$ cat src/rtl/alu_cond_stage_if.sv
// alu_cond_stage_if: ALU-side and memory/writeback-side handshake bundle for alu_cond_stage
interface alu_cond_stage_if #(parameter int DW = 32, parameter int RW = 4);
  logic          flush;
  logic          in_valid;
  logic          in_ready;
  logic [DW-1:0] in_res;
  logic [3:0]    in_flags;
  logic [3:0]    in_cond;
  logic [1:0]    in_flag_wr;
  logic          in_reg_wr;
  logic          in_mem_wr;
  logic          in_pc_src;
  logic [RW-1:0] in_rd;
  logic          out_valid;
  logic          out_ready;
  logic [DW-1:0] out_res;
  logic [RW-1:0] out_rd;
  logic          out_reg_wr;
  logic          out_mem_wr;
  logic          out_pc_src;
  logic [3:0]    nzcv;
  modport master (
    output flush, in_valid, in_res, in_flags, in_cond, in_flag_wr, in_reg_wr, in_mem_wr, in_pc_src, in_rd, out_ready,
    input  in_ready, out_valid, out_res, out_rd, out_reg_wr, out_mem_wr, out_pc_src, nzcv
  );
  modport slave (
    input  flush, in_valid, in_res, in_flags, in_cond, in_flag_wr, in_reg_wr, in_mem_wr, in_pc_src, in_rd, out_ready,
    output in_ready, out_valid, out_res, out_rd, out_reg_wr, out_mem_wr, out_pc_src, nzcv
  );
endinterface

$ cat src/rtl/alu_cond_stage.sv
// alu_cond_stage: NZCV flags register, condition evaluation and one-entry output slot.
// Define COND_SQUASH_CNT_EN to add the saturating squash_cnt output.
module alu_cond_stage #(
  parameter int DW = 32,
  parameter int RW = 4
) (
  input  logic              clk,
  input  logic              rst_n,
  alu_cond_stage_if.slave   bus
`ifdef COND_SQUASH_CNT_EN
  , output logic [15:0]     squash_cnt
`endif
);
  logic          valid_q, valid_d;
  logic [DW-1:0] res_q, res_d;
  logic [RW-1:0] rd_q, rd_d;
  logic [2:0]    wr_q, wr_d;
  logic [3:0]    nzcv_q, nzcv_d;
  logic          accept, base, cond_ex;
  logic          n, z, c, v;
  assign {n, z, c, v} = nzcv_q;
  assign bus.in_ready = !valid_q || bus.out_ready;
  assign accept       = bus.in_valid && bus.in_ready && !bus.flush;
  always_comb begin
    // Odd codes below 1110 are the complement of the preceding even code
    base    = bus.in_cond[3:1] == 3'd0 ? z :
              bus.in_cond[3:1] == 3'd1 ? c :
              bus.in_cond[3:1] == 3'd2 ? n :
              bus.in_cond[3:1] == 3'd3 ? v :
              bus.in_cond[3:1] == 3'd4 ? (c && !z) :
              bus.in_cond[3:1] == 3'd5 ? (n == v) :
              bus.in_cond[3:1] == 3'd6 ? (!z && (n == v)) : 1'b1;
    cond_ex = base ^ (bus.in_cond[0] && bus.in_cond[3:1] != 3'b111);
    valid_d = bus.flush ? 1'b0 : accept ? 1'b1 : bus.out_ready ? 1'b0 : valid_q;
    res_d   = accept ? bus.in_res : res_q;
    rd_d    = accept ? bus.in_rd : rd_q;
    wr_d    = accept ? {bus.in_reg_wr, bus.in_mem_wr, bus.in_pc_src} & {3{cond_ex}} : wr_q;
    nzcv_d  = nzcv_q;
    if (accept && cond_ex && bus.in_flag_wr[1]) nzcv_d[3:2] = bus.in_flags[3:2];
    if (accept && cond_ex && bus.in_flag_wr[0]) nzcv_d[1:0] = bus.in_flags[1:0];
  end
  always_ff @(posedge clk or negedge rst_n) begin
    if (!rst_n) begin
      valid_q <= 1'b0;
      res_q   <= '0;
      rd_q    <= '0;
      wr_q    <= '0;
      nzcv_q  <= '0;
    end else begin
      valid_q <= valid_d;
      res_q   <= res_d;
      rd_q    <= rd_d;
      wr_q    <= wr_d;
      nzcv_q  <= nzcv_d;
    end
  end
  assign bus.out_valid  = valid_q;
  assign bus.out_res    = res_q;
  assign bus.out_rd     = rd_q;
  assign bus.out_reg_wr = wr_q[2];
  assign bus.out_mem_wr = wr_q[1];
  assign bus.out_pc_src = wr_q[0];
  assign bus.nzcv       = nzcv_q;
`ifdef COND_SQUASH_CNT_EN
  logic [15:0] cnt_q, cnt_d;
  always_comb
    cnt_d = bus.flush ? 16'd0 : (accept && !cond_ex && cnt_q != 16'hFFFF) ? cnt_q + 16'd1 : cnt_q;
  always_ff @(posedge clk or negedge rst_n) begin
    if (!rst_n) cnt_q <= '0;
    else        cnt_q <= cnt_d;
  end
  assign squash_cnt = cnt_q;
`endif
endmodule

$ cat src/flat_wrapper.sv
// flat-port wrapper written by rule: the top's interface ports become plain ports
module alu_cond_stage_flat 
#(
  parameter int DW = 32,
  parameter int RW = 4
)
  (clk, rst_n, bus_flush, bus_in_valid, bus_in_res, bus_in_flags, bus_in_cond, bus_in_flag_wr, bus_in_reg_wr, bus_in_mem_wr, bus_in_pc_src, bus_in_rd, bus_out_ready, bus_in_ready, bus_out_valid, bus_out_res, bus_out_rd, bus_out_reg_wr, bus_out_mem_wr, bus_out_pc_src, bus_nzcv);
  alu_cond_stage_if #(.DW(DW), .RW(RW)) bus_i ();
  input  logic clk;
  input  logic rst_n;
  input wire logic [$bits(bus_i.flush)-1:0] bus_flush;
  input wire logic [$bits(bus_i.in_valid)-1:0] bus_in_valid;
  input wire logic [$bits(bus_i.in_res)-1:0] bus_in_res;
  input wire logic [$bits(bus_i.in_flags)-1:0] bus_in_flags;
  input wire logic [$bits(bus_i.in_cond)-1:0] bus_in_cond;
  input wire logic [$bits(bus_i.in_flag_wr)-1:0] bus_in_flag_wr;
  input wire logic [$bits(bus_i.in_reg_wr)-1:0] bus_in_reg_wr;
  input wire logic [$bits(bus_i.in_mem_wr)-1:0] bus_in_mem_wr;
  input wire logic [$bits(bus_i.in_pc_src)-1:0] bus_in_pc_src;
  input wire logic [$bits(bus_i.in_rd)-1:0] bus_in_rd;
  input wire logic [$bits(bus_i.out_ready)-1:0] bus_out_ready;
  output wire logic [$bits(bus_i.in_ready)-1:0] bus_in_ready;
  output wire logic [$bits(bus_i.out_valid)-1:0] bus_out_valid;
  output wire logic [$bits(bus_i.out_res)-1:0] bus_out_res;
  output wire logic [$bits(bus_i.out_rd)-1:0] bus_out_rd;
  output wire logic [$bits(bus_i.out_reg_wr)-1:0] bus_out_reg_wr;
  output wire logic [$bits(bus_i.out_mem_wr)-1:0] bus_out_mem_wr;
  output wire logic [$bits(bus_i.out_pc_src)-1:0] bus_out_pc_src;
  output wire logic [$bits(bus_i.nzcv)-1:0] bus_nzcv;
  assign bus_i.flush = bus_flush;
  assign bus_i.in_valid = bus_in_valid;
  assign bus_i.in_res = bus_in_res;
  assign bus_i.in_flags = bus_in_flags;
  assign bus_i.in_cond = bus_in_cond;
  assign bus_i.in_flag_wr = bus_in_flag_wr;
  assign bus_i.in_reg_wr = bus_in_reg_wr;
  assign bus_i.in_mem_wr = bus_in_mem_wr;
  assign bus_i.in_pc_src = bus_in_pc_src;
  assign bus_i.in_rd = bus_in_rd;
  assign bus_i.out_ready = bus_out_ready;
  assign bus_in_ready = bus_i.in_ready;
  assign bus_out_valid = bus_i.out_valid;
  assign bus_out_res = bus_i.out_res;
  assign bus_out_rd = bus_i.out_rd;
  assign bus_out_reg_wr = bus_i.out_reg_wr;
  assign bus_out_mem_wr = bus_i.out_mem_wr;
  assign bus_out_pc_src = bus_i.out_pc_src;
  assign bus_nzcv = bus_i.nzcv;
  alu_cond_stage #(.DW(DW), .RW(RW)) u_core (.clk(clk), .rst_n(rst_n), .bus(bus_i));
endmodule
$ cat config.mk
export PLATFORM = asap7
export DESIGN_NAME = alu_cond_stage_flat
export DESIGN_NICKNAME = d
export VERILOG_FILES = /design/src/rtl/alu_cond_stage_if.sv /design/src/rtl/alu_cond_stage.sv /design/src/flat_wrapper.sv
export SDC_FILE = /design/constraint.sdc
export NUM_CORES = 1
export LEC_CHECK = 0
export BUFFER_PORTS_ARGS = -buffer_cell BUFx3_ASAP7_75t_R
export CORE_MARGIN = 1
export CORE_UTILIZATION = 31
export CORNER = BC
export DETAILED_ROUTE_END_ITERATION = 16
export SETUP_SLACK_MARGIN = 40.0
export SYNTH_ARGS = -nofsm -noshare
export SYNTH_HDL_FRONTEND = slang
export SYNTH_SLANG_ARGS = --single-unit
$ cat constraint.sdc
# times in ps, capacitances in fF
create_clock -name clk -period 440 [get_ports clk]
set_input_delay 22 -clock clk [delete_from_list [all_inputs] [get_ports clk]]
set_output_delay 22 -clock clk [all_outputs]
set_load 2 [all_outputs]
# Word-level counts from Yosys, hierarchy flattened
# Cells that the tools add are included.
dict set report word_totals {
  regBits 44
  inputBits 54
  output_inout_bits 45
  wordCells 40
}
dict set report op_classes {
  n_eq_ne 8
  mux 10
  bitwise_logic 2
  n_reduce_logical 14
}
# op n
set ops {}
lappend ops {{1-bit two-way mux} 10}
lappend ops {{3-bit == test (second input constant)} 3}
lappend ops {{1-bit logical AND} 8}
lappend ops {{3-bit by 2-bit == test with 1-bit output (second input constant)} 2}
lappend ops {{3-bit bitwise AND} 1}
lappend ops {{3-bit by 1-bit == test with 1-bit output (second input constant)} 1}
lappend ops {{1-bit logical NOT} 3}
lappend ops {{3-bit logical NOT} 1}
lappend ops {{3-bit != test (second input constant)} 1}
lappend ops {{3-bit nonzero test} 1}
lappend ops {{1-bit == test} 1}
lappend ops {{1-bit logical OR} 1}
lappend ops {{1-bit XOR} 1}

# Depth between registers and ports, before layout
dict set report depth {
  ltp_word 12
  depth_mapped 6
  depth_no_buf 6
}

# Least setup slack after synthesis
# OpenSTA, ideal clock, no wires.
dict set report synth_path {
  path_kind {register to register}
  startpoint {reg u_core.nzcv_q[0] (netlist: u_core.bus.nzcv[0])}
  endpoint {reg u_core.nzcv_q[0] (netlist: u_core.bus.nzcv[0])}
  t_arrival_ps 185.1
  t_required_ps 425.4
  path_slack_ps 240.2
  stages_incl_launch_ff 7
  synth_period_minus_slack_ps 199.8
  path_cell_list {DFFASRHQNx1 XNOR2x1 AOI221x1 AO32x2 OR5x1 NAND2x1 AO21x2}
}
dict set report synth_between {
  elab_chain_cells 12
}
# element line_no
set synth_lines {}
lappend synth_lines {{from (decl)} alu_cond_stage.sv:18} ;# logic [3:0] nzcv_q, nzcv_d;
lappend synth_lines {{from (signal assigned)} alu_cond_stage.sv:54} ;# nzcv_q <= nzcv_d;
lappend synth_lines {{1-bit == test} {alu_cond_stage.sv:31, alu_cond_stage.sv:32}}
lappend synth_lines {{1-bit logical AND} alu_cond_stage.sv:32} ;# bus.in_cond[3:1] == 3'd6 ? (!z && (n == v)) : 1'b1;
lappend synth_lines {{1-bit two-way mux} alu_cond_stage.sv:32}
lappend synth_lines {{1-bit two-way mux} alu_cond_stage.sv:31} ;# bus.in_cond[3:1] == 3'd5 ? (n == v) :
lappend synth_lines {{1-bit two-way mux} alu_cond_stage.sv:30} ;# bus.in_cond[3:1] == 3'd4 ? (c && !z) :
lappend synth_lines {{1-bit two-way mux *} alu_cond_stage.sv:29} ;# bus.in_cond[3:1] == 3'd3 ? v :
lappend synth_lines {{1-bit two-way mux *} alu_cond_stage.sv:28} ;# bus.in_cond[3:1] == 3'd2 ? n :
lappend synth_lines {{1-bit two-way mux *} alu_cond_stage.sv:27} ;# bus.in_cond[3:1] == 3'd1 ? c :
lappend synth_lines {{1-bit two-way mux *} alu_cond_stage.sv:26} ;# base = bus.in_cond[3:1] == 3'd0 ? z :
lappend synth_lines {{1-bit XOR *} alu_cond_stage.sv:33} ;# cond_ex = base ^ (bus.in_cond[0] && bus.in_cond[3:1] != 3'b111);
lappend synth_lines {{1-bit logical AND * (2 in a row)} alu_cond_stage.sv:40} ;# if (accept && cond_ex && bus.in_flag_wr[0]) nzcv_d[1:0] = bus.in_flags[1:0];
# Every way passes the cells marked *; elsewhere a longest branch is shown, timed or not.
# A chain may end at the register's enable or synchronous reset.

# Worst setup path in the final report
dict set report layout_path {
  startpoint {reg u_core.valid_q (netlist: u_core.bus.out_valid)}
  endpoint {reg u_core.nzcv_q[2] (netlist: u_core.bus.nzcv[2])}
}
dict set report layout_between {
  elab_chain_cells 6
}
# element line_no
set layout_lines {}
lappend layout_lines {{from (decl)} alu_cond_stage.sv:14} ;# logic valid_q, valid_d;
lappend layout_lines {{from (signal assigned)} alu_cond_stage.sv:50} ;# valid_q <= valid_d;
lappend layout_lines {{1-bit logical NOT} alu_cond_stage.sv:22} ;# assign bus.in_ready = !valid_q || bus.out_ready;
lappend layout_lines {{1-bit logical OR} alu_cond_stage.sv:22}
lappend layout_lines {{1-bit logical AND (2 in a row)} alu_cond_stage.sv:23} ;# assign accept = bus.in_valid && bus.in_ready && !bus.flush;
lappend layout_lines {{1-bit logical AND (2 in a row)} alu_cond_stage.sv:39} ;# if (accept && cond_ex && bus.in_flag_wr[1]) nzcv_d[3:2] = bus.in_flags[3:2];
# Every way passes these cells.

==> flow_summary.toml <==
[outcome]
status = "complete, but fails checks"
violations = "hold timing"

[grt]
grt_max_degree = 45
first_global_vias = 2383
grt_usage_pct = 5.68
grt_overflow_total = 0
grt_pass1_wl_mm = 1.03

[route]
ant_nets = 0
wl_m3_microns = 259
finalWirelength_microns = 642
wl_per_cell_microns = 1.42
vias = 2386
first_iter_violations = 39
route.m4.wl_microns = 79
wl_m2_microns = 251
vias_per_cell = 5.27
drt_first_pass_iters = 3
drc_errors = 0

[timing]
worst_pin_slew_ps = 115
finalSetupViolations = 0
grt_setup_unrepaired = "false"
timing.final.crit_share_pct = 59.2
fmax_mhz = 3840
timing.hold.ws_ps = -4.68
finalClockSkew_ps = 3.96
relSlewSlack_pct = 64.0
slew_violations = 0
fin_setup_tns_ps = 0
min_period_ps = 260
final.setup.worst_slack_ps = 180
finalHoldViolations = 5

[clocking]
cts_made_buffers = 5
numClockSinks = 44
cts_root_buf = "BUFx2"
tritoncts = "done"
cts-htree-levels = 2
clk_latency_ps = 40
clk_path_buf_depth = 2
cts.clk_slew.worst_paths_ps = 29
postCtsSetupBuffers = 0

[layout]
syn2layout_area_growth_pct = 47.5
final_common_cell = "BUFx3"
diodes = 0
final_util_pct = 47.0
drive_above_1_share_pct = 47.8
fill_cells = 526
layout.nets = 434
final_cell_mix = "BUFx3, INVx1, DFFASRHQNx1, TIEHIx1, AND2x2"

[placed_design]
place_congestion = 0.530
pre_cts_slack_ps = 184
hpwl_microns = 496
port_buffers = 98

[floorplan]
dieHeight_microns = 11.9
ioPinCount = 99
die_w_microns = 11.9
rows = 36
die_area_sq_um = 142
start_util_pct = 31.9
core_area_sq_um = 95.5

[yosys]
synth_area_sq_um = 30.4
yosysSeqAreaShare_pct = 54.8
synth_area_leaders = "DFFASRHQNx1, AND2x2, AO21x1"
ys_ff_latch = 44
synth_warnings = 1
yosys.area.top_type = "DFFASRHQNx1"
synthCells = 217
syn_area_per_cell_sq_um = 0.140
synth_top_area_share_pct = 54.8
yosys.cell_types.count = 25

[power]
ir_worst_vdd_mv = 2.08
power_leakage_uw = 0.0219
power_density_nw_per_um2 = 9840

[setup_path]
critPathKind = "flip-flop to flip-flop"
timing.rr.end = "u_core.bus.nzcv[2]"
r2r_cells = 6
cp.arrival_ps = 290
critPathRequiredTime_ps = 470
reg2reg_slack_ps = 180
crit_path_end_kind = "flip-flop"
reg2reg_from = "u_core.bus.out_valid"
cp-start-kind = "flip-flop"
crit_fanout = 22

[worst_hold_path]
min_path_type = "primary input to asynchronous set/reset pin"

[flow_run]
drv_cap = 0
## critical path: stages (launching register included)
cell,delay [ps]
DFFASRHQNx1,51
NOR2x1,17
OR3x1,59
BUFx3,41
OR5x1,42
NAND2x1,14
AO21x2,17
## stage by stage
stage | hold slack (ps) | instance area, sq um | std cells | power (uW)
final | -4.68 | 44.9 | 453 | 442
after global placement | 38.2 | 42.5 | 423 | 357
after global routing | -2.52 | 44.9 | 453 | 458
after floorplan | 5.10 | 32.3 | 260 | 285
after CTS | 0.496 | 43.8 | 438 | 443
after detailed placement | 38.1 | 42.5 | 423 | 358
## worst max path at each step
stage,endpoint,start,depth (start not counted),slack (ps)
2_1_floorplan,u_core.bus.nzcv[0],u_core.bus.nzcv[0],6,240
3_3_place_gp,u_core.bus.nzcv[2],u_core.bus.out_valid,6,191
3_5_place_dp,u_core.bus.nzcv[3],u_core.bus.out_valid,6,184
4_1_cts,u_core.bus.nzcv[2],u_core.bus.out_valid,6,182
5_1_grt,u_core.bus.nzcv[2],u_core.bus.out_valid,6,171
6_report,u_core.bus.nzcv[2],u_core.bus.out_valid,6,180
## registers in the layout (all words and copies together) (netlist names)
signal,flops
u_core.bus.out_valid,1
u_core.bus.nzcv,4
u_core.wr_q,3
u_core.bus.out_rd,4
u_core.bus.out_res,32
## where the power goes
group          switching, uW  internal [uW]  total, uW
clock                   47.4           37.2       84.6
combinational           82.4            100        182
sequential              14.6            160        175
## Yosys cell counts (all sizes together)
master / number
XNOR2: 2
TIEHI: 1
AND4: 1
NOR2: 1
OR2: 1
NAND2: 4
AOI221: 1
INV: 52
AND3: 7
OR5: 2
AO21: 40
AOI21: 1
OA31: 1
OR3: 1
BUF: 8
AO22: 3
XOR2: 1
AO32: 1
OA211: 2
OA21: 1
OAI21: 2
AND2: 40
DFFASRHQN: 44
## cell families after synthesis
kind of cell              share of synthesized area (%)
buffers and inverters                              9.54
xor gates and xnor gates                           1.68
and+or+nand+nor                                    16.8
AOI/OAI and AO/OA                                  17.1
DFF                                                54.8
other                                             0.144
## metal layers
layer | share of wire (%) | vias to the layer above | global-route usage (%)
M5 | 8.1 | 0 | 2.64
M6 | 0 | 0 | 0
M2 | 39 | 1234 | 12.4
M1 | - | 947 | -
M7 | 0 | - | 0
M3 | 40 | 152 | 9.94
M4 | 12 | 53 | 3.35
## what timing repair did
item                      CTS  global route
hold buffers                7            15
resized for setup           0             0
hold endpoints to repair   49            15
## area by class of cell
type | count | area (sq um) | share of cell area [%]
repair buffers | 121 | 10.3 | 22.9
multi-input cells | 112 | 10.8 | 24.1
well taps | 72 | 2.10 | 4.68
inverters | 52 | 2.32 | 5.17
clock inverters | 1 | 0.0729 | 0.162
tie cells | 44 | 1.92 | 4.29
flip-flops and latches | 44 | 16.7 | 37.2
clock buffers | 7 | 0.714 | 1.59
No activity file was read; power rests on OpenSTA's default activity.
